The PDK used here is IHP SG13G2 with a modified .lib file: the timing, capacitance and power values were changed, while the .lef, .gds and wire RC files are unchanged. All results below are for the modified .lib, and differ from what the original PDK gives.

[src/rtl/memo_trans_pkg.sv]
// Shared defaults, step constants and phase decode for the memory-transfer control/datapath core.
package memo_trans_pkg;

    localparam int DEF_DATA_W  = 8;
    localparam int DEF_WORDS_A = 8;
    localparam int DEF_CNT_W   = 5;

    localparam int WR_FIRST  = 0;
    localparam int RD_FIRST  = DEF_WORDS_A;
    localparam int DONE_STEP = 2 * DEF_WORDS_A;

    typedef enum logic [1:0] {
        PH_WRITE = 2'd0,
        PH_READ  = 2'd1,
        PH_DONE  = 2'd2
    } phase_t;

    // Anything at or past 2*words counts as DONE so an out-of-range count never strobes.
    function automatic phase_t step_phase(input int unsigned step, input int unsigned words);
        if (step < words)
            return PH_WRITE;
        else if (step < 2 * words)
            return PH_READ;
        else
            return PH_DONE;
    endfunction

endpackage

[src/rtl/memo_trans_alu.sv]
// Combinational pair adder (carry discarded) and unsigned less-than comparator.
import memo_trans_pkg::*;

module memo_trans_alu #(
    parameter int DATA_W = DEF_DATA_W
) (
    input  logic [DATA_W-1:0] DOut1,
    input  logic [DATA_W-1:0] DOut2,
    output logic [DATA_W-1:0] ADDOut,
    output logic              Sign
);

    assign ADDOut = DOut1 + DOut2;
    assign Sign   = (DOut1 < DOut2);

endmodule

[src/rtl/memo_trans_ctrl_dp.sv]
// Memory-transfer sequencer: 8 writes into A, 8 reads from A with pairwise write-back into B.
// Optional macro MEMO_AUTO_RESTART_EN: counter wraps from DONE back to 0 instead of saturating.
//
// phase    | meaning
// PH_WRITE | counter 0..WORDS_A-1, write A and advance its address
// PH_READ  | counter WORDS_A..2*WORDS_A-1, read A; odd steps write pair sum into B
// PH_DONE  | counter 2*WORDS_A, all strobes idle, Done asserted
import memo_trans_pkg::*;

module memo_trans_ctrl_dp #(
    parameter int DATA_W  = DEF_DATA_W,
    parameter int WORDS_A = DEF_WORDS_A,
    parameter int CNT_W   = DEF_CNT_W
) (
    input  logic              clock,
    input  logic              Reset,
    input  logic [DATA_W-1:0] DOut1,
    input  logic [DATA_W-1:0] DOut2,
    output logic              IncA,
    output logic              WEA,
    output logic              IncB,
    output logic              WEB,
    output logic [CNT_W-1:0]  counter,
    output logic              Done,
    output logic [DATA_W-1:0] ADDOut,
    output logic              Sign
);

    localparam logic [CNT_W-1:0] DONE_CNT = CNT_W'(2 * WORDS_A);

    phase_t phase;

    always_ff @(posedge clock) begin
        if (Reset)
            counter <= '0;
        else if (counter < DONE_CNT)
            counter <= counter + CNT_W'(1);
        else begin
`ifdef MEMO_AUTO_RESTART_EN
            counter <= '0;
`else
            counter <= DONE_CNT;
`endif
        end
    end

    assign phase = step_phase(32'(counter), 32'(WORDS_A));

    // Reset gates every strobe immediately, before the counter has a chance to clear.
    always_comb begin
        IncA = 1'b0;
        WEA  = 1'b0;
        IncB = 1'b0;
        WEB  = 1'b0;
        Done = 1'b0;
        if (!Reset) begin
            case (phase)
                PH_WRITE: begin
                    IncA = 1'b1;
                    WEA  = 1'b1;
                end
                PH_READ: begin
                    IncA = 1'b1;
                    IncB = counter[0];
                    WEB  = counter[0];
                end
                default: Done = 1'b1;
            endcase
        end
    end

    memo_trans_alu #(.DATA_W(DATA_W)) u_alu (
        .DOut1  (DOut1),
        .DOut2  (DOut2),
        .ADDOut (ADDOut),
        .Sign   (Sign)
    );

endmodule

[config.mk]
export PLATFORM = ihp-sg13g2
export DESIGN_NAME = memo_trans_ctrl_dp
export DESIGN_NICKNAME = d
export VERILOG_FILES = /design/src/rtl/memo_trans_pkg.sv /design/src/rtl/memo_trans_alu.sv /design/src/rtl/memo_trans_ctrl_dp.sv
export SDC_FILE = /design/constraint.sdc
export NUM_CORES = 1
export LEC_CHECK = 0
export BUFFER_PORTS_ARGS = -buffer_cell sg13g2_buf_4
export CAP_MARGIN = 20
export CORE_AREA = 18 18 81 84
export DETAILED_ROUTE_END_ITERATION = 16
export DIE_AREA = 0 0 99 102
export LIB_FILES = /design/modified/sg13g2_stdcell_typ_1p20V_25C.lib
export PLACE_DENSITY = 0.59
export SYNTH_ARGS = -nofsm -noshare
export SYNTH_HDL_FRONTEND = slang
export SYNTH_SLANG_ARGS = --single-unit
[constraint.sdc]
create_clock -name clock -period 0.8 [get_ports clock]
set_input_delay 0 -clock clock [delete_from_list [all_inputs] [get_ports clock]]
set_output_delay 0 -clock clock [all_outputs]
set_load 0.01 [all_outputs]
[ihp-sg13g2_excerpts/config.mk]
# Excerpt of ihp-sg13g2/config.mk
# A value set with ?= is a default, which the design's own settings replace.
export DONT_USE_CELLS += \
sg13g2_lgcp_1 \
sg13g2_sighold \
sg13g2_slgcp_1 \
sg13g2_dfrbp_2
export MIN_ROUTING_LAYER    ?= Metal2
export MAX_ROUTING_LAYER    ?= Metal5
[ihp-sg13g2_excerpts/tech.lef]
# Excerpt of ihp-sg13g2/lef/sg13g2_tech.lef
LAYER Metal1
  TYPE ROUTING ;
  DIRECTION HORIZONTAL ;
  PITCH 0.42 ;
  WIDTH 0.16 ;
END Metal1
LAYER Metal2
  TYPE ROUTING ;
  DIRECTION VERTICAL ;
  PITCH 0.48 ;
  WIDTH 0.20 ;
END Metal2
LAYER Metal3
  TYPE ROUTING ;
  DIRECTION HORIZONTAL ;
  PITCH 0.42 ;
  WIDTH 0.20 ;
END Metal3
LAYER Metal4
  TYPE ROUTING ;
  DIRECTION VERTICAL ;
  PITCH 0.48 ;
  WIDTH 0.20 ;
END Metal4
LAYER Metal5
  TYPE ROUTING ;
  DIRECTION HORIZONTAL ;
  PITCH 0.42 ;
  WIDTH 0.20 ;
END Metal5
# Excerpt of ihp-sg13g2/lef/sg13g2_stdcell.lef
SITE CoreSite
  CLASS CORE ;
  SIZE 0.48 BY 3.78 ;
END CoreSite
[ihp-sg13g2_excerpts/setRC.tcl]
# Excerpt of ihp-sg13g2/setRC.tcl
# kohm/um and pF/um, for estimates until the routed wires are extracted.
set_layer_rc -layer Metal2 -resistance 2.53519E-03 -capacitance 1.69121E-04
set_layer_rc -layer Metal3 -resistance 1.54329E-03 -capacitance 1.82832E-04
set_layer_rc -layer Metal4 -resistance 6.31424E-04 -capacitance 1.66454E-04
set_layer_rc -layer Metal5 -resistance 6.84051E-04 -capacitance 8.57431E-05
set_wire_rc -signal -resistance 2.07259E-03 -capacitance 1.73072E-04
set_wire_rc -clock -resistance 2.48603E-03 -capacitance 1.44812E-04
[ihp-sg13g2_excerpts/modified/cells.lib]
/* modified .lib: these are not the original PDK's values */
/* Excerpt of the modified library that the flow read. Cells: for some kinds of gate, the type with
   the most instances after synthesis of run 1. Some cells of the worst setup path after layout of
   run 1 are included. Some of that path's arcs have their delay table, with only the index points
   near the path's slews and loads. Where several tables fit an arc's edges, the slowest sets its
   delay; tables that set no delay on this path are left out. The other tables are samples, cut to
   their first index points. Everything else is left out. */
/* /design/modified/sg13g2_stdcell_typ_1p20V_25C.lib (modified) */
library (sg13g2_stdcell_typ_1p20V_25C) {
  delay_model : table_lookup;
  capacitive_load_unit (1,pf);
  leakage_power_unit : "1pW";
  time_unit : "1ns";
  voltage_unit : "1V";
  input_threshold_pct_fall : 50;
  input_threshold_pct_rise : 50;
  nom_voltage : 1.2;
  output_threshold_pct_fall : 50;
  output_threshold_pct_rise : 50;
  slew_lower_threshold_pct_fall : 20;
  slew_lower_threshold_pct_rise : 20;
  slew_upper_threshold_pct_fall : 80;
  slew_upper_threshold_pct_rise : 80;
  power_lut_template (POWER_7x7ds1) {
    variable_1 : input_transition_time;
    variable_2 : total_output_net_capacitance;
  }
  lu_table_template (TIMING_DELAY_7x7ds1) {
    variable_1 : input_net_transition;
    variable_2 : total_output_net_capacitance;
  }
  power_lut_template (passive_POWER_7x1ds1) {
    variable_1 : input_transition_time;
  }
  cell (sg13g2_a21oi_1) {
    area : 9.072;
    cell_leakage_power : 103.029;
    pin (Y) {
      direction : "output";
      function : "!((A1*A2)+B1)";
      timing () {
        related_pin : "A1";
        timing_sense : negative_unate;
        timing_type : combinational;
        cell_rise (TIMING_DELAY_7x7ds1) {
          index_1 ("0.0186, 0.0966");
          index_2 ("0.001, 0.0234");
          values ( \
            "0.0300225, 0.11437", \
            "0.0464946, 0.135144" \
          );
        }
      }
    }
    pin (A1) {
      direction : "input";
      capacitance : 0.00301392;
    }
    pin (A2) {
      direction : "input";
      capacitance : 0.00304949;
    }
    pin (B1) {
      direction : "input";
      capacitance : 0.00287829;
    }
  }
  cell (sg13g2_and2_1) {
    area : 9.072;
    cell_leakage_power : 72.9333;
    pin (X) {
      direction : "output";
      function : "(A*B)";
      timing () {
        related_pin : "A";
        timing_sense : positive_unate;
        timing_type : combinational;
        cell_rise (TIMING_DELAY_7x7ds1) {
          index_1 ("0.0186, 0.0966");
          index_2 ("0.001, 0.0234, 0.039");
          values ( \
            "0.0424304, 0.0864525, 0.114422", \
            "0.0630318, 0.107677, 0.135598" \
          );
        }
      }
    }
    pin (A) {
      direction : "input";
      capacitance : 0.00312735;
    }
    pin (B) {
      direction : "input";
      capacitance : 0.00311943;
    }
  }
  cell (sg13g2_buf_1) {
    area : 7.2576;
    cell_leakage_power : 83.8409;
    pin (X) {
      direction : "output";
      function : "A";
    }
    pin (A) {
      direction : "input";
      capacitance : 0.00346299;
    }
  }
  cell (sg13g2_buf_4) {
    area : 14.5152;
    pin (X) {
      direction : "output";
      function : "A";
      timing () {
        related_pin : "A";
        timing_sense : positive_unate;
        timing_type : combinational;
        cell_rise (TIMING_DELAY_7x7ds1) {
          index_1 ("0.0186, 0.0966");
          index_2 ("0.001, 0.0936");
          values ( \
            "0.0481866, 0.099601", \
            "0.0765422, 0.128761" \
          );
        }
      }
    }
    pin (A) {
      direction : "input";
      capacitance : 0.00566429;
    }
  }
  cell (sg13g2_dfrbpq_1) {
    area : 48.9888;
    cell_leakage_power : 372.677;
    pin (Q) {
      direction : "output";
      function : "IQ";
      timing () {
        related_pin : "CLK";
        timing_sense : non_unate;
        timing_type : rising_edge;
        cell_rise (TIMING_DELAY_7x7ds1) {
          index_1 ("0.0186, 0.0966, 0.174");
          index_2 ("0.001, 0.0234, 0.039");
          values ( \
            "0.171943, 0.243712, 0.291359", \
            "0.213271, 0.285672, 0.333447", \
            "0.241507, 0.313775, 0.361538" \
          );
        }
      }
    }
    pin (CLK) {
      direction : "input";
      capacitance : 0.00415452;
      internal_power () {
        rise_power (passive_POWER_7x1ds1) {
          index_1 ("0.0186, 0.0966");
          values ( \
            "0.00729089, 0.00703593" \
          );
        }
      }
    }
    pin (D) {
      direction : "input";
      capacitance : 0.00212943;
    }
    pin (RESET_B) {
      direction : "input";
      capacitance : 0.00762999;
    }
    ff (IQ,IQN) {
      clear : "RESET_B'";
      clocked_on : "CLK";
      next_state : "D";
    }
  }
  cell (sg13g2_inv_1) {
    area : 5.4432;
    cell_leakage_power : 52.2927;
    pin (Y) {
      direction : "output";
      function : "!(A)";
      timing () {
        related_pin : "A";
        timing_sense : negative_unate;
        timing_type : combinational;
        cell_rise (TIMING_DELAY_7x7ds1) {
          index_1 ("0.0186, 0.0966");
          index_2 ("0.001, 0.0234");
          values ( \
            "0.0226212, 0.0933866", \
            "0.0438167, 0.140117" \
          );
        }
      }
    }
    pin (A) {
      direction : "input";
      capacitance : 0.00335492;
    }
  }
  cell (sg13g2_nand2_1) {
    area : 7.2576;
    cell_leakage_power : 41.4353;
    pin (Y) {
      direction : "output";
      function : "!(A*B)";
    }
    pin (A) {
      direction : "input";
      capacitance : 0.00317452;
    }
    pin (B) {
      direction : "input";
      capacitance : 0.00327593;
    }
  }
  cell (sg13g2_nand4_1) {
    area : 10.8864;
    pin (Y) {
      direction : "output";
      function : "!(A*B*C*D)";
      timing () {
        related_pin : "D";
        timing_sense : negative_unate;
        timing_type : combinational;
        cell_fall (TIMING_DELAY_7x7ds1) {
          index_1 ("0.0186, 0.0966");
          index_2 ("0.001, 0.0234");
          values ( \
            "0.0754902, 0.23741", \
            "0.0990025, 0.263886" \
          );
        }
      }
    }
    pin (A) {
      direction : "input";
      capacitance : 0.00315813;
    }
    pin (B) {
      direction : "input";
      capacitance : 0.00331137;
    }
    pin (C) {
      direction : "input";
      capacitance : 0.00333198;
    }
    pin (D) {
      direction : "input";
      capacitance : 0.00329927;
    }
  }
  cell (sg13g2_nor2_1) {
    area : 7.2576;
    cell_leakage_power : 66.3388;
    pin (Y) {
      direction : "output";
      function : "!(A+B)";
    }
    pin (A) {
      direction : "input";
      capacitance : 0.00343597;
    }
    pin (B) {
      direction : "input";
      capacitance : 0.00329854;
    }
  }
  cell (sg13g2_nor3_1) {
    area : 9.072;
    pin (Y) {
      direction : "output";
      function : "!(A+B+C)";
      timing () {
        related_pin : "C";
        timing_sense : negative_unate;
        timing_type : combinational;
        cell_fall (TIMING_DELAY_7x7ds1) {
          index_1 ("0.0186, 0.0966, 0.174");
          index_2 ("0.001, 0.0234");
          values ( \
            "0.0183754, 0.0564464", \
            "0.036516, 0.0919711", \
            "0.0460539, 0.118416" \
          );
        }
      }
    }
    pin (A) {
      direction : "input";
      capacitance : 0.00340241;
    }
    pin (B) {
      direction : "input";
      capacitance : 0.00341515;
    }
    pin (C) {
      direction : "input";
      capacitance : 0.0032756;
    }
  }
  cell (sg13g2_o21ai_1) {
    area : 9.072;
    cell_leakage_power : 69.652;
    pin (Y) {
      direction : "output";
      function : "!((A1+A2)*B1)";
      timing () {
        related_pin : "A2";
        timing_sense : negative_unate;
        timing_type : combinational;
        cell_rise (TIMING_DELAY_7x7ds1) {
          index_1 ("0.0186, 0.0966");
          index_2 ("0.001, 0.0234");
          values ( \
            "0.0426932, 0.157946", \
            "0.0641651, 0.183954" \
          );
        }
      }
      internal_power () {
        related_pin : "B1";
        rise_power (POWER_7x7ds1) {
          index_1 ("0.0186, 0.0966");
          index_2 ("0.001, 0.0234");
          values ( \
            "0.00144996, 0.00188966", \
            "0.00131865, 0.00168758" \
          );
        }
      }
    }
    pin (A1) {
      direction : "input";
      capacitance : 0.00384357;
    }
    pin (A2) {
      direction : "input";
      capacitance : 0.00380828;
    }
    pin (B1) {
      direction : "input";
      capacitance : 0.00365898;
    }
  }
  cell (sg13g2_or2_1) {
    area : 9.072;
    cell_leakage_power : 63.1923;
    pin (X) {
      direction : "output";
      function : "(A+B)";
      timing () {
        related_pin : "A";
        timing_sense : positive_unate;
        timing_type : combinational;
        cell_rise (TIMING_DELAY_7x7ds1) {
          index_1 ("0.0186, 0.0966, 0.174");
          index_2 ("0.001, 0.0234");
          values ( \
            "0.0496027, 0.10766", \
            "0.0823068, 0.140825", \
            "0.103397, 0.16268" \
          );
        }
      }
    }
    pin (A) {
      direction : "input";
      capacitance : 0.00320937;
    }
    pin (B) {
      direction : "input";
      capacitance : 0.00298626;
    }
  }
  cell (sg13g2_tiehi) {
    area : 7.2576;
    cell_leakage_power : 52.2595;
    pin (L_HI) {
      direction : "output";
      function : "1";
    }
  }
  cell (sg13g2_xnor2_1) {
    area : 14.5152;
    pin (Y) {
      direction : "output";
      function : "!(A^B)";
      timing () {
        related_pin : "B";
        timing_sense : positive_unate;
        timing_type : combinational;
        when : "A";
        cell_rise (TIMING_DELAY_7x7ds1) {
          index_1 ("0.0186, 0.0966");
          index_2 ("0.001, 0.0234");
          values ( \
            "0.0449275, 0.0890314", \
            "0.0662185, 0.111317" \
          );
        }
      }
    }
    pin (A) {
      direction : "input";
      capacitance : 0.00792672;
    }
    pin (B) {
      direction : "input";
      capacitance : 0.00717452;
    }
  }
  cell (sg13g2_xor2_1) {
    area : 14.5152;
    cell_leakage_power : 105.346;
    pin (X) {
      direction : "output";
      function : "(A^B)";
      internal_power () {
        related_pin : "B";
        rise_power (POWER_7x7ds1) {
          index_1 ("0.0186, 0.0966");
          index_2 ("0.001, 0.0234, 0.039");
          values ( \
            "0.00645675, 0.0060763, 0.00587961", \
            "0.00582355, 0.0057731, 0.00564602" \
          );
        }
      }
    }
    pin (A) {
      direction : "input";
      capacitance : 0.00810083;
    }
    pin (B) {
      direction : "input";
      capacitance : 0.00724121;
    }
  }
}
# results with the modified .lib
# --- After elaboration in Yosys (flattened, before gate mapping) ---
# Index checks and enable logic that the tools add are counted.
# W data, S select, Z words.
op_classes:
  addsub: 2
  n_lt_le_gt_ge: 4
  n_eq_ne: 1
  muxes: 11
  bitwise: 1
  n_reduce_logical: 3
op_table:
  columns: ["cell", "count"]
  rows:
  - ["$lt A5 B5 Y1 const B", 2]
  - ["$add A8 B8 Y8", 1]
  - ["$lt A8 B8 Y1", 1]
  - ["$mux W1", 8]
  - ["$add A5 B1 Y5 const B", 1]
  - ["$lt A5 B4 Y1 const B", 1]
  - ["$mux W5", 1]
  - ["$mux W2", 2]
  - ["$reduce_or A2 Y1", 2]
  - ["$eq A2 B1 Y1 const B", 1]
  - ["$logic_not A2 Y1", 1]
  - ["$not A1 Y1", 1]
totals:
  register_bits: 5

# --- Depth between registers and ports, before layout ---
# Gate-level depths: netlist of run 1.
logic_depth:
  word_depth: 7
  ltp_mapped: 6

# --- Cells and area by module ---
# A second synthesis of run 1 with hierarchy kept.
unflattened:
  cells_unflattened: 100
  area_unflattened_um2: 1197.4
by_module_without_submodules:
  columns: ["module", "n_inst", "cells_per_inst", "area_each_um2", "seq_area_each_um2"]
  rows:
  - ["memo_trans_alu", 1, 76, 774.6, 0.0]
  - ["memo_trans_ctrl_dp", 1, 24, 422.8, 244.9]

# --- Worst setup path after synthesis of run 1 ---
# OpenSTA, ideal clock, no wires.
synth_path:
  kind: "flip-flop to flip-flop"
  start: "register counter[0]"
  end: "register counter[3]"
  setup_time_ns: 0.132
  t_arrival_ns: 0.496
  required_ns: 0.668
  path_slack_ns: 0.172
  path_stages_with_launch: 4
  n_path_buf: 0
  synth_period_minus_slack_ns: 0.628
  path_cell_list: "dfrbpq_1 -> nand3_1 -> xor2_1 -> nor2_1"
synth_via:
  elab_chain_len: 3
  word_cells_on_any_way: 4
  cone_classes: "add/sub: 1; order compare: 1; bitwise: 1; reduce/logical: 1"
synth_lines:
  columns: ["item", "line", "rtl"]
  rows:
  - ["start, declared", "memo_trans_ctrl_dp.sv:23", "output logic [CNT_W-1:0] counter,"]
  - ["start signal, assigned", "memo_trans_ctrl_dp.sv:37", "counter <= counter + CNT_W'(1);"]
  - ["$lt A5 B5 Y1", "memo_trans_ctrl_dp.sv:36", "else if (counter < DONE_CNT)"]
  - ["$not A1 Y1 (no source line)", null, null]
  - ["$reduce_or A2 Y1 (no source line)", null, null]
# Parallel ways exist; a longest one is shown, timed or not.
# A chain may end at the register's enable or synchronous reset.

# --- Final worst setup path of run 1 ---
layout_path:
  start: "input port DOut2[2]"
  end: "output port ADDOut[5]"
layout_via:
  elab_chain_len: 1
layout_lines:
  columns: ["item", "line", "rtl"]
  rows:
  - ["start, declared", "memo_trans_ctrl_dp.sv:18", "input logic [DATA_W-1:0] DOut2,"]
  - ["$add A8 B8 Y8", "memo_trans_alu.sv:13", "assign ADDOut = DOut1 + DOut2;"]
  - ["end, declared", "memo_trans_ctrl_dp.sv:25", "output logic [DATA_W-1:0] ADDOut,"]
# Every way passes these cells.

# --- Cells and area after synthesis of run 1, for the excerpt's cell types ---
synth_cell_usage:
  columns: ["cell_type", "count", "total_area_um2"]
  rows:
  - ["inv_1", 11, 59.9]
  - ["xor2_1", 9, 130.6]
  - ["xnor2_1", 8, 116.1]
  - ["nor2_1", 8, 58.1]
  - ["o21ai_1", 7, 63.5]
  - ["nand2_1", 7, 50.8]
  - ["nand4_1", 6, 65.3]
  - ["a21oi_1", 6, 54.4]
  - ["dfrbpq_1", 5, 244.9]
  - ["and2_1", 3, 27.2]
  - ["nor3_1", 2, 18.1]
  - ["or2_1", 2, 18.1]
  - ["buf_1", 1, 7.3]
  - ["tiehi", 1, 7.3]
  - ["other types (10)", 23, 259.3]
  - ["total", 99, 1181.1]

# --- Worst setup path after layout of run 1, arc by arc ---
# With extracted wires. A load is pins plus wire; the timer also models wire resistance, so a delay can differ from the table's value at that load.
layout_path_start:
  kind: "input port to output port"
  input_arrival_ns: 0.0000
layout_path_arcs:
  columns: ["cell_type", "arc", "edges", "input_wire_delay_ns", "input_transition_ns", "fanout", "load_cap_pF", "arc_delay_ns", "out_arrival_ns"]
  rows:
  - ["buf_16", "A->X", "fall->fall", 0.0004, 0.0007, 7, 0.0367, 0.0413, 0.0417]
  - ["nand4_1", "C->Y", "fall->rise", 0.0005, 0.0149, 1, 0.0049, 0.0392, 0.0814]
  - ["nand4_1", "D->Y", "rise->fall", 0.0000, 0.0389, 1, 0.0044, 0.1062, 0.1876]
  - ["buf_2", "A->X", "fall->fall", 0.0000, 0.0802, 2, 0.0121, 0.0712, 0.2588]
  - ["nor3_2", "A->Y", "fall->rise", 0.0002, 0.0221, 5, 0.0246, 0.1358, 0.3948]
  - ["buf_1", "A->X", "rise->rise", 0.0002, 0.1466, 2, 0.0106, 0.0848, 0.4799]
  - ["nor3_1", "C->Y", "rise->fall", 0.0001, 0.0370, 1, 0.0044, 0.0291, 0.5091]
  - ["o21ai_1", "A2->Y", "fall->rise", 0.0000, 0.0446, 1, 0.0090, 0.0914, 0.6005]
  - ["xnor2_1", "B->Y", "rise->rise", 0.0001, 0.0890, 1, 0.0070, 0.0761, 0.6768]
  - ["buf_4", "A->X", "rise->rise", 0.0001, 0.0616, 1, 0.0118, 0.0699, 0.7467]
layout_capture:
  t_arrival_ns: 0.7468
  required_ns: 0.8000
  path_slack_ns: 0.0532

# results with the modified .lib
==> tab_implementation.tex, run 1 <==
\begin{tabular}{lr}
\hline
Metric & Value \\
\hline
\multicolumn{2}{l}{\textbf{STA}} \\
Max Transition Viols Final & 0 \\
Fin crit period & 0.747 ns \\
Actual slew at the worst max-slew pin & 0.198 ns \\
Unrepaired setup endpoints after global routing & true \\
Pins over their fanout limit & 0 \\
Total count of hold-check failures in the final report & 0 \\
Setup violation total in the final timing report & 0 \\
Max Fclk & 1340 MHz \\
Post-Route Setup TNS & 0 ns \\
Final Cycle Share & 93.4\% \\
Clk\_skew & 0.00141 ns \\
Worst slew margin relative to its limit & 92.1\% \\
\multicolumn{2}{l}{\textbf{Detailed routing}} \\
DRC viols & 0 \\
Total length of routed Metal3 wires & 1.30 mm \\
Detail Route Antenna Nets & 0 \\
Routed length on Metal2 & 1.69 mm \\
Count of TritonRoute iterations in the first routing pass & 4 \\
DR WL Metal4 & 1 um \\
Starting DRT DRC Count & 48 \\
Number of vias per cell after detailed routing & 5.21 \\
Vias after detailed routing & 777 \\
Final routed wire length divided by cell count & 20.0 um \\
Total wire length & 2.99 mm \\
\multicolumn{2}{l}{\textbf{Floorplanning}} \\
Number of top-level design ports & 37 \\
Die Y & 102 um \\
Area of the die & 10100 um\^{}2 \\
Die outline width & 99 um \\
Initial cell density of the core & 29.5\% \\
Tap cell count & 0 \\
Std cell rows & 17 \\
Core Box Area & 4010 um\^{}2 \\
\multicolumn{2}{l}{\textbf{Worst setup path}} \\
Crit end category & output port \\
CP Max Fanout & 7 \\
Worst setup slack for register-to-register paths & 0.16 ns \\
Crit path kind & in -> out \\
Data arrival time of the worst path & 0.75 ns \\
CP startpoint kind & input port \\
Required time reported for the critical path endpoint & 0.80 ns \\
\multicolumn{2}{l}{\textbf{Synth}} \\
Synthesized area & 1180 um\^{}2 \\
Synth warn & 1 \\
Mean instance size in the synthesized netlist & 11.9 um\^{}2 \\
Number of different library cells in the post-synthesis netlist & 24 \\
Synth Flop Type & dfrbpq\_1 \\
Flip-flop and latch count after synthesis & 5 \\
Post-Syn Instances & 99 \\
Sequential-to-total area share from yosys stat & 20.7\% \\
\multicolumn{2}{l}{\textbf{Worst hold path}} \\
Classification of the worst-slack hold path & in -> out \\
\multicolumn{2}{l}{\textbf{Global routing}} \\
Largest net degree at the start of global routing & 8 \\
Global-route wire length before repair & 4.74 mm \\
Number of global-route vias before repair & 808 \\
Total global routing track utilization & 4.26\% \\
Leftover overflow at the end of global routing & 0 \\
Initial antenna violation count & 0 \\
\multicolumn{2}{l}{\textbf{Finish}} \\
Multi-input logic area & 873 um\^{}2 \\
Share of final-layout standard cells stronger than drive strength 1 & 29.5\% \\
Largest registers & counter (5) \\
Reg with most FFs & counter \\
Commonest non-fill, non-tap cell in the layout & buf\_4 \\
FILL cells & 251 \\
Flip-flop count of the largest register after layout & 5 \\
Sequential cell area & 245 um\^{}2 \\
Utilization after layout & 48.2\% \\
N\_diodes & 0 \\
Most frequent cells in the layout & buf\_4, inv\_1, xor2\_1 \\
Nets@finish & 168 \\
Syn-to-layout area delta & 63.6\% \\
\multicolumn{2}{l}{\textbf{CTS}} \\
Number of H-tree levels & 1 \\
Clock root buffer & buf\_2 \\
Number of buffers inserted during clock tree synthesis & 3 \\
Clock latency of the later-clocked register in the worst-skew pair & 0.10 ns \\
TritonCTS clock tree & done \\
Total number of clock tree sinks & 5 \\
Largest buffer count on any clock path & 2 \\
\multicolumn{2}{l}{\textbf{Placement}} \\
Dpl hpwl & 2.51 mm \\
Number of buffers inserted by port buffering & 36 \\
Final Wtd Congestion & 0.501 \\
\multicolumn{2}{l}{\textbf{Power and ir drop}} \\
Maximum vdd drop & 2910 uV \\
Cell area power density & 422 nW/um\^{}2 \\
Clock Power Share & 20.4\% \\
Combinational share of power & 49.6\% \\
Leakage power of the design & 0.124 uW \\
Sequential share of power & 30.1\% \\
Internal power & 525 uW \\
Switching power share of the total & 35.7\% \\
Switching power of the nets & 291 uW \\
\multicolumn{2}{l}{\textbf{Job}} \\
Max-capacitance violation count & 0 \\
\multicolumn{2}{l}{\textbf{Run status}} \\
Run status & completed \\
\hline
\end{tabular}
==> power groups by stage <==
stage | Sequential [uW] | Clock, uW | Combinational (uW)
finish | 245 | 166 | 405
detailed placement | 247 | 0 | 380
global placement | 247 | 0 | 376
floorplan | 248 | 0 | 159
global route | 247 | 181 | 450
CTS | 246 | 170 | 385
==> area by class of cell <==
type / instances / area share [%]
multi-input combinational: 81 / 45.2
timing repair buffer: 43 / 35.3
sequential: 5 / 12.7
inverter: 11 / 3.10
clock buffer: 4 / 1.88
tie: 5 / 1.88
==> logic make-up after synthesis <==
group,Yosys count,synth area share [%]
AO/OA/AOI/OAI,18,15.2
XOR/XNOR,17,20.9
buffers and inverters,12,5.68
flip-flops,5,20.7
other,1,0.614
AND/OR/NAND/NOR,46,36.9
==> synth_stat cells (2+ instances only) <==
cell type   n  area [um^2]
inv_1      11         59.9
xor2_1      9          131
nor2_1      8         58.1
xnor2_1     8          116
nand2_1     7         50.8
o21ai_1     7         63.5
a21oi_1     6         54.4
nand4_1     6         65.3
dfrbpq_1    5          245
nand2b_1    5         45.4
nand3_1     5         45.4
a22oi_1     3         32.5
and2_1      3         27.2
a221oi_1    2         29.0
and3_1      2         25.4
nor3_1      2         18.1
nor4_1      2         21.8
or2_1       2         18.1
==> metrics by stage <==
stage,instance area [um^2],hold WS (ns),setup WS (ns),power [uW],std cells
4_1_cts,1810,0.190,0.0387,800,148
3_3_place_gp,1760,0.103,0.0556,623,143
3_5_place_dp,1760,0.103,0.0410,627,143
6_report,1930,0.186,0.0532,816,149
5_1_grt,1930,0.203,-0.0109,878,149
2_1_floorplan,1210,0.0272,0.172,407,103
==> worst max-delay path: stages <==
cell	delay, ns
buf_16	0.04
nand4_1	0.04
nand4_1	0.11
buf_2	0.07
nor3_2	0.14
buf_1	0.08
nor3_1	0.03
o21ai_1	0.09
xnor2_1	0.08
buf_4	0.07
==> worst paths after layout <==
path	depth (start not counted)	from	endpoint
setup / recovery	10	DOut2[2]	ADDOut[5]
hold / removal	4	DOut2[2]	ADDOut[2]
setup reg to reg	3	counter[1]$_SDFF_PP0_	counter[3]$_SDFF_PP0_
hold reg to reg	2	counter[4]$_SDFF_PP0_	counter[4]$_SDFF_PP0_
==> timing repair <==
| action | CTS | global route |
|---|---|---|
| hold buffers | 1 | 0 |
| hold endpoints to repair | 1 | 0 |
| gates resized for setup | 0 | 10 |
| setup buffers | 0 | 1 |
| setup endpoints to repair | 0 | 3 |
==> metal layers <==
metal / GRT usage [%] / vias up / part of all wire [%]
Metal1: - / 438 / -
Metal2: 10.2 / 337 / 56
Metal3: 7.06 / 2 / 43
Metal4: 0 / 0 / 0.034
Metal5: 0 / - / 0
Power figures use the tool's default switching activity.
==> inputs of run 2 (changes only) <==
- MAX_ROUTING_LAYER: unset -> Metal4
# results with the modified .lib
==> run 2 against run 1 <==
Against the previous run:
- worst setup slack improved by 0.0012 ns
- combinational power barely moved
- sequential share of layout area did not move
- clock power barely moved
- register-to-register slack barely moved
- sequential power barely moved
- clock-buffer cell count did not move
- highest routed layer unchanged
- via count fell by 1.4%
- global-route usage rose by 1.6 points
- utilization did not move
- largest power group unchanged
- wire length rose by 0.23%
==> tab_implementation.tex, run 2 (synthesis gave the netlist of run 1 again) <==
\begin{tabular}{lr}
\hline
Metric & Value \\
\hline
\multicolumn{2}{l}{\textbf{Finish}} \\
N\_diodes & 0 (unchanged) \\
Reg with most FFs & counter \\
Commonest non-fill, non-tap cell in the layout & buf\_4 \\
Share of final-layout standard cells stronger than drive strength 1 & 29.5\% (unchanged) \\
Utilization after layout & 48.2\% (unchanged) \\
Sequential cell area & 245 um\^{}2 (unchanged) \\
Most frequent cells in the layout & buf\_4, inv\_1, xor2\_1 \\
FILL cells & 251 (unchanged) \\
Nets@finish & 168 (unchanged) \\
Syn-to-layout area delta & 63.6\% (unchanged) \\
Largest registers & counter (5) \\
Flip-flop count of the largest register after layout & 5 (unchanged) \\
Post-route cell area & 1930 um\^{}2 (unchanged) \\
Multi-input logic area & 873 um\^{}2 (unchanged) \\
\multicolumn{2}{l}{\textbf{STA}} \\
Clk\_skew & 0.00116 ns (-0.000242 ns) \\
Pins over their fanout limit & 0 (unchanged) \\
Unrepaired setup endpoints after global routing & true \\
Setup violation total in the final timing report & 0 (unchanged) \\
Final Cycle Share & 93.2\% (-0.15 points) \\
Total count of hold-check failures in the final report & 0 (unchanged) \\
Actual slew at the worst max-slew pin & 0.198 ns (unchanged) \\
Post-Route Setup TNS & 0 ns (unchanged) \\
Worst slew margin relative to its limit & 92.1\% (unchanged) \\
Fin crit period & 0.746 ns (-0.00120 ns) \\
Max Fclk & 1340 MHz (+0.16\%) \\
Max Transition Viols Final & 0 (unchanged) \\
\multicolumn{2}{l}{\textbf{Global routing}} \\
Most heavily used metal layer in global routing & Metal2 \\
Number of global-route vias before repair & 814 (+0.74\%) \\
Initial antenna violation count & 0 (unchanged) \\
Global-route Metal4 utilization & 0\% (unchanged) \\
Metal3 usage in global routing & 7.06\% (unchanged) \\
Routing usage on Metal2 & 10.2\% (unchanged) \\
Total global routing track utilization & 5.87\% (+1.6 points) \\
Leftover overflow at the end of global routing & 0 (unchanged) \\
Largest net degree at the start of global routing & 8 (unchanged) \\
Global-route wire length before repair & 4.74 mm (unchanged) \\
\multicolumn{2}{l}{\textbf{Detailed routing}} \\
DR WL Metal4 & 17 um (+1600\%) \\
Detail Route Antenna Nets & 0 (unchanged) \\
DRC viols & 0 (unchanged) \\
Routed length on Metal2 & 1.69 mm (+0.12\%) \\
Count of TritonRoute iterations in the first routing pass & 4 (unchanged) \\
Starting DRT DRC Count & 45 (-6.3\%) \\
Total wire length & 2.99 mm (+0.23\%) \\
Final routed wire length divided by cell count & 20.1 um (+0.23\%) \\
Vias after detailed routing & 766 (-1.4\%) \\
Number of vias per cell after detailed routing & 5.14 (-1.4\%) \\
Total length of routed Metal3 wires & 1.29 mm (-0.77\%) \\
\multicolumn{2}{l}{\textbf{Worst setup path}} \\
Data arrival time of the worst path & 0.75 ns (about the same) \\
Startpoint of the lowest-slack register-to-register path & counter[1]\$\_SDFF\_PP0\_ \\
Crit path kind & in -> out \\
CP Max Fanout & 7 (unchanged) \\
Required time reported for the critical path endpoint & 0.80 ns (about the same) \\
Launch point of the worst path & DOut2[2] \\
Crit end category & output port \\
CP startpoint kind & input port \\
\multicolumn{2}{l}{\textbf{CTS}} \\
TritonCTS clock tree & done \\
Clock latency of the later-clocked register in the worst-skew pair & 0.10 ns (about the same) \\
Number of H-tree levels & 1 (unchanged) \\
Number of buffers inserted during clock tree synthesis & 3 (unchanged) \\
Largest buffer count on any clock path & 2 (unchanged) \\
Clock root buffer & buf\_2 \\
Total number of clock tree sinks & 5 (unchanged) \\
\multicolumn{2}{l}{\textbf{Worst hold path}} \\
Classification of the worst-slack hold path & in -> out \\
Hold path start & DOut2[2] \\
\multicolumn{2}{l}{\textbf{Job}} \\
Max-capacitance violation count & 0 (unchanged) \\
\multicolumn{2}{l}{\textbf{Power and ir drop}} \\
Sequential share of power & 30.0\% (about the same) \\
Cell area power density & 422 nW/um\^{}2 (about the same) \\
Internal power & 525 uW (about the same) \\
Switching power of the nets & 291 uW (about the same) \\
Maximum vdd drop & 2900 uV (-0.12\%) \\
Clock Power Share & 20.4\% (about the same) \\
Combinational share of power & 49.5\% (about the same) \\
Switching power share of the total & 35.7\% (about the same) \\
Leakage power of the design & 0.124 uW (unchanged) \\
\multicolumn{2}{l}{\textbf{Placement}} \\
Placed cell areas & 1760 um\^{}2 (unchanged) \\
Final Wtd Congestion & 0.622 (+24\%) \\
Number of buffers inserted by port buffering & 36 (unchanged) \\
Dpl hpwl & 2.51 mm (unchanged) \\
\multicolumn{2}{l}{\textbf{Floorplanning}} \\
Initial cell density of the core & 29.5\% (unchanged) \\
Number of top-level design ports & 37 (unchanged) \\
Std cell rows & 17 (unchanged) \\
Tap cell count & 0 (unchanged) \\
Core Box Area & 4010 um\^{}2 (unchanged) \\
Die outline width & 99 um (unchanged) \\
Die Y & 102 um (unchanged) \\
Area of the die & 10100 um\^{}2 (unchanged) \\
\multicolumn{2}{l}{\textbf{Run status}} \\
Run status & completed \\
\hline
\end{tabular}
run 2: cell counts in the layout (fill, tap and decap cells not counted):
No cell type changed its count.
run 2: layout make-up:
cell class	count	area share (%)
Multi-Input combinational cell	81	45.2
Timing Repair Buffer	43	35.3
Sequential cell	5	12.7
Inverter	11	3.10
Clock buffer	4	1.88
Tie cell	5	1.88
run 2: timing repair:
action | in CTS | in global routing
hold buffers | 1 | 0
endpoints found under the hold margin | 1 | 0
gates resized for setup | 0 | 10
setup buffers | 0 | 1
setup endpoints to repair | 0 | 3
run 2: power groups by stage:
| stage | Clock [uW] | Combinational (uW) | Sequential [uW] |
|---|---|---|---|
| 2_1_floorplan | 0 | 159 | 248 |
| 3_3_place_gp | 0 | 376 | 247 |
| 3_5_place_dp | 0 | 380 | 247 |
| 4_1_cts | 170 | 385 | 246 |
| 5_1_grt | 181 | 450 | 247 |
| 6_report | 167 | 404 | 245 |
run 2: critical path, stage by stage:
cell     delay [ns]
buf_16         0.04
nand4_1        0.04
nand4_1        0.11
buf_2          0.07
nor3_2         0.14
buf_1          0.08
nor3_1         0.03
o21ai_1        0.09
xnor2_1        0.08
buf_4          0.07
run 2: per-layer routing:
layer | up-vias | share of wire [%]
Metal1 | 438 | -
Metal2 | 322 | 56
Metal3 | 6 | 43
Metal4 | 0 | 0.57
Metal5 | - | 0
run 2: final timing paths:
| path | slack, ns | endpoint | depth (start not counted) |
|---|---|---|---|
| min reg2reg | 0.34 | counter[4]$_SDFF_PP0_ | 2 |
| max | 0.05 | ADDOut[5] | 10 |
| max reg2reg | 0.16 | counter[3]$_SDFF_PP0_ | 3 |
| min | 0.19 | ADDOut[2] | 4 |
run 2: stage by stage:
stage	instances	power, uW	setup WS (ns)	hold slack, ns
after floorplan	103	407	0.172	0.0272
after global placement	143	623	0.0556	0.103
after detailed placement	143	627	0.0410	0.103
after CTS	148	800	0.0387	0.190
after global routing	149	878	-0.0105	0.203
final	149	816	0.0544	0.186
==> inputs of run 3 (changes only) <==
- BUFFER_PORTS_ARGS: -buffer_cell sg13g2_buf_4 -> unset
- DONT_BUFFER_PORTS: unset -> 1
- PLACE_DENSITY: 0.59 -> 0.47
# results with the modified .lib
==> run 3 against run 2 <==
Against the previous run:
- worst setup slack improved by 0.010 ns
- die area unchanged
- flip-flop and latch count did not move
- clock power about the same
- clock skew increased by 0.0010 ns
- via count shrank 17%
- utilization decreased by 16 points
- clock-buffer cell count is the same
- register-to-register slack got worse by 0.03 ns
- critical path type is now reg -> out
- critical endpoint is now WEB
- largest cell class unchanged
==> tab_implementation.tex, run 3 (synthesis gave the netlist of run 1 again) <==
\begin{tabular}{lr}
\hline
Metric & Value \\
\hline
\multicolumn{2}{l}{\textbf{Global routing}} \\
Most heavily used metal layer in global routing & Metal2 \\
Global-route Metal4 utilization & 0\% (unchanged) \\
Total global routing track utilization & 5.00\% (-0.88 points) \\
Largest net degree at the start of global routing & 10 (+2) \\
Global-route wire length before repair & 4.04 mm (-15\%) \\
Leftover overflow at the end of global routing & 0 (unchanged) \\
Routing usage on Metal2 & 9.92\% (-0.33 points) \\
Initial antenna violation count & 0 (unchanged) \\
Metal3 usage in global routing & 5.05\% (-2.0 points) \\
Number of global-route vias before repair & 624 (-23\%) \\
\multicolumn{2}{l}{\textbf{Finish}} \\
Most frequent cells in the layout & inv\_1, xor2\_1, nor2\_1, xnor2\_1 \\
Utilization after layout & 31.9\% (-16 points) \\
Number of non-filler instances in the completed layout & 110 (-26\%) \\
Largest registers & counter (5) \\
Share of final-layout standard cells stronger than drive strength 1 & 6.36\% (-23 points) \\
Reg with most FFs & counter \\
FILL cells & 292 (+16\%) \\
Nets@finish & 129 (-23\%) \\
Sequential cell area & 245 um\^{}2 (unchanged) \\
Flip-flop count of the largest register after layout & 5 (unchanged) \\
N\_diodes & 0 (unchanged) \\
Syn-to-layout area delta & 8.29\% \\
Multi-input logic area & 864 um\^{}2 (-1.0\%) \\
Commonest non-fill, non-tap cell in the layout & inv\_1 \\
\multicolumn{2}{l}{\textbf{Power and ir drop}} \\
Cell area power density & 472 nW/um\^{}2 (+12\%) \\
Maximum vdd drop & 6060 uV (+110\%) \\
Leakage power of the design & 0.150 uW (+21\%) \\
\multicolumn{2}{l}{\textbf{CTS}} \\
Total number of clock tree sinks & 5 (unchanged) \\
TritonCTS clock tree & done \\
Setup repair bufs after CTS & 0 (unchanged) \\
Largest buffer count on any clock path & 2 (unchanged) \\
Number of H-tree levels & 1 (unchanged) \\
Clock latency of the later-clocked register in the worst-skew pair & 0.10 ns (about the same) \\
Clock root buffer & buf\_2 \\
Clk slew on worst S/H paths & 0.03 ns \\
Number of buffers inserted during clock tree synthesis & 3 (unchanged) \\
\multicolumn{2}{l}{\textbf{Detailed routing}} \\
Number of vias per cell after detailed routing & 5.81 (+13\%) \\
Count of TritonRoute iterations in the first routing pass & 4 (unchanged) \\
Starting DRT DRC Count & 24 (-47\%) \\
Final routed wire length divided by cell count & 23.1 um (+15\%) \\
Total wire length & 2.54 mm (-15\%) \\
Detail Route Antenna Nets & 0 (unchanged) \\
DRC viols & 0 (unchanged) \\
Vias after detailed routing & 639 (-17\%) \\
\multicolumn{2}{l}{\textbf{STA}} \\
Fin worst setup slack & 0.0645 ns (+0.0102 ns) \\
Worst slew margin relative to its limit & 93.0\% (+0.90 points) \\
Final Cycle Share & 91.9\% (-1.3 points) \\
Final worst hold slack & 0.0328 ns (-0.154 ns) \\
Post-Route Setup TNS & 0 ns (unchanged) \\
Fin crit period & 0.735 ns (-0.0102 ns) \\
Setup violation total in the final timing report & 0 (unchanged) \\
Max Transition Viols Final & 0 (unchanged) \\
Total count of hold-check failures in the final report & 0 (unchanged) \\
Unrepaired setup endpoints after global routing & false \\
Clk\_skew & 0.00216 ns (+0.00100 ns) \\
Actual slew at the worst max-slew pin & 0.175 ns (-0.0226 ns) \\
Pins over their fanout limit & 0 (unchanged) \\
Max Fclk & 1360 MHz (+1.4\%) \\
\multicolumn{2}{l}{\textbf{Worst setup path}} \\
Crit end category & output port \\
Largest delay share family, worst path & simple AND/OR/NAND/NOR gates \\
Crit path cell chain & or2\_2 -> inv\_1 -> and3\_1 \\
CP startpoint kind & register \\
Data arrival time of the worst path & 0.74 ns (about the same) \\
Delay of the slowest cell on the worst path & 0.23 ns (+0.09 ns) \\
CP Max Fanout & 6 (-1) \\
Slowest library cell on the worst path & dfrbpq\_1 \\
Crit path kind & reg -> out \\
Crit path buffers/inverters & 1 (-3) \\
Required time reported for the critical path endpoint & 0.80 ns (about the same) \\
\multicolumn{2}{l}{\textbf{Job}} \\
Max-capacitance violation count & 0 (unchanged) \\
\multicolumn{2}{l}{\textbf{Placement}} \\
Dpl hpwl & 2.20 mm (-13\%) \\
DP Cell Count & 105 (-27\%) \\
Pre-CTS setup slack & 0.105 ns (+0.0645 ns) \\
Number of buffers inserted by port buffering & 0 (-100\%) \\
Final Wtd Congestion & 0.560 (-10\%) \\
\multicolumn{2}{l}{\textbf{Worst hold path}} \\
Classification of the worst-slack hold path & in -> out \\
\multicolumn{2}{l}{\textbf{Floorplanning}} \\
Tap cell count & 0 (unchanged) \\
Core Box Area & 4010 um\^{}2 (unchanged) \\
Number of top-level design ports & 37 (unchanged) \\
Initial cell density of the core & 29.5\% (unchanged) \\
Die outline width & 99 um (unchanged) \\
Std cell rows & 17 (unchanged) \\
Area of the die & 10100 um\^{}2 (unchanged) \\
Die Y & 102 um (unchanged) \\
\multicolumn{2}{l}{\textbf{Run status}} \\
Run status & completed \\
\hline
\end{tabular}
-- run 3: cell count changes in the layout (fill, tap and decap cells not counted), sizes merged --
cell and change:
buf -39
-- run 3: worst register-to-register path, delay by kind of cell (launching register included) --
family           cells  stage delay, ns
AND/OR/NAND/NOR      2            0.17
XOR/XNOR             1            0.08
flip-flops           1            0.28
-- run 3: where the power goes --
part           switching, uW  total [uW]  internal [uW]
clock network           79.2         165           85.2
registers               10.6         244            234
logic                    123         195           72.0
-- run 3: final timing paths --
check | startpoint | to | slack (ns) | cells past startpoint
worst max-delay path | counter[4]$_SDFF_PP0_ | WEB | 0.06 | 3
worst max register to register | counter[1]$_SDFF_PP0_ | counter[3]$_SDFF_PP0_ | 0.13 | 3
worst min-delay path | Reset | Done | 0.03 | 1
worst min register to register | counter[3]$_SDFF_PP0_ | counter[4]$_SDFF_PP0_ | 0.32 | 2
-- run 3: final cells by class --
| type | instances | area share (%) |
|---|---|---|
| repair buffers | 4 | 2.98 |
| flip-flops and latches | 5 | 19.1 |
| inverters | 11 | 4.68 |
| tie cells | 5 | 2.84 |
| clock buffers | 4 | 2.84 |
| multi-input cells | 81 | 67.5 |
-- run 3: per-layer routing --
metal   routed length (um)  share of wire, %  vias to the layer above
Metal2                1570                62                      275
Metal1                   -                 -                      360
Metal3                 937                37                        4
Metal5                   0                 0                        -
Metal4                  37               1.5                        0
-- run 3: through the flow --
stage	cell area [um^2]	total power, uW
detailed placement	1220	445
CTS	1280	616
global route	1280	651
global placement	1220	445
floorplan	1210	407
finish	1280	603
-- run 3: repair_timing --
item / 4_1_cts / 5_1_grt
hold buffers: 1 / 0
gates resized for setup: 0 / 1
endpoints found under the setup margin: 0 / 2
endpoints found under the hold margin: 1 / 0
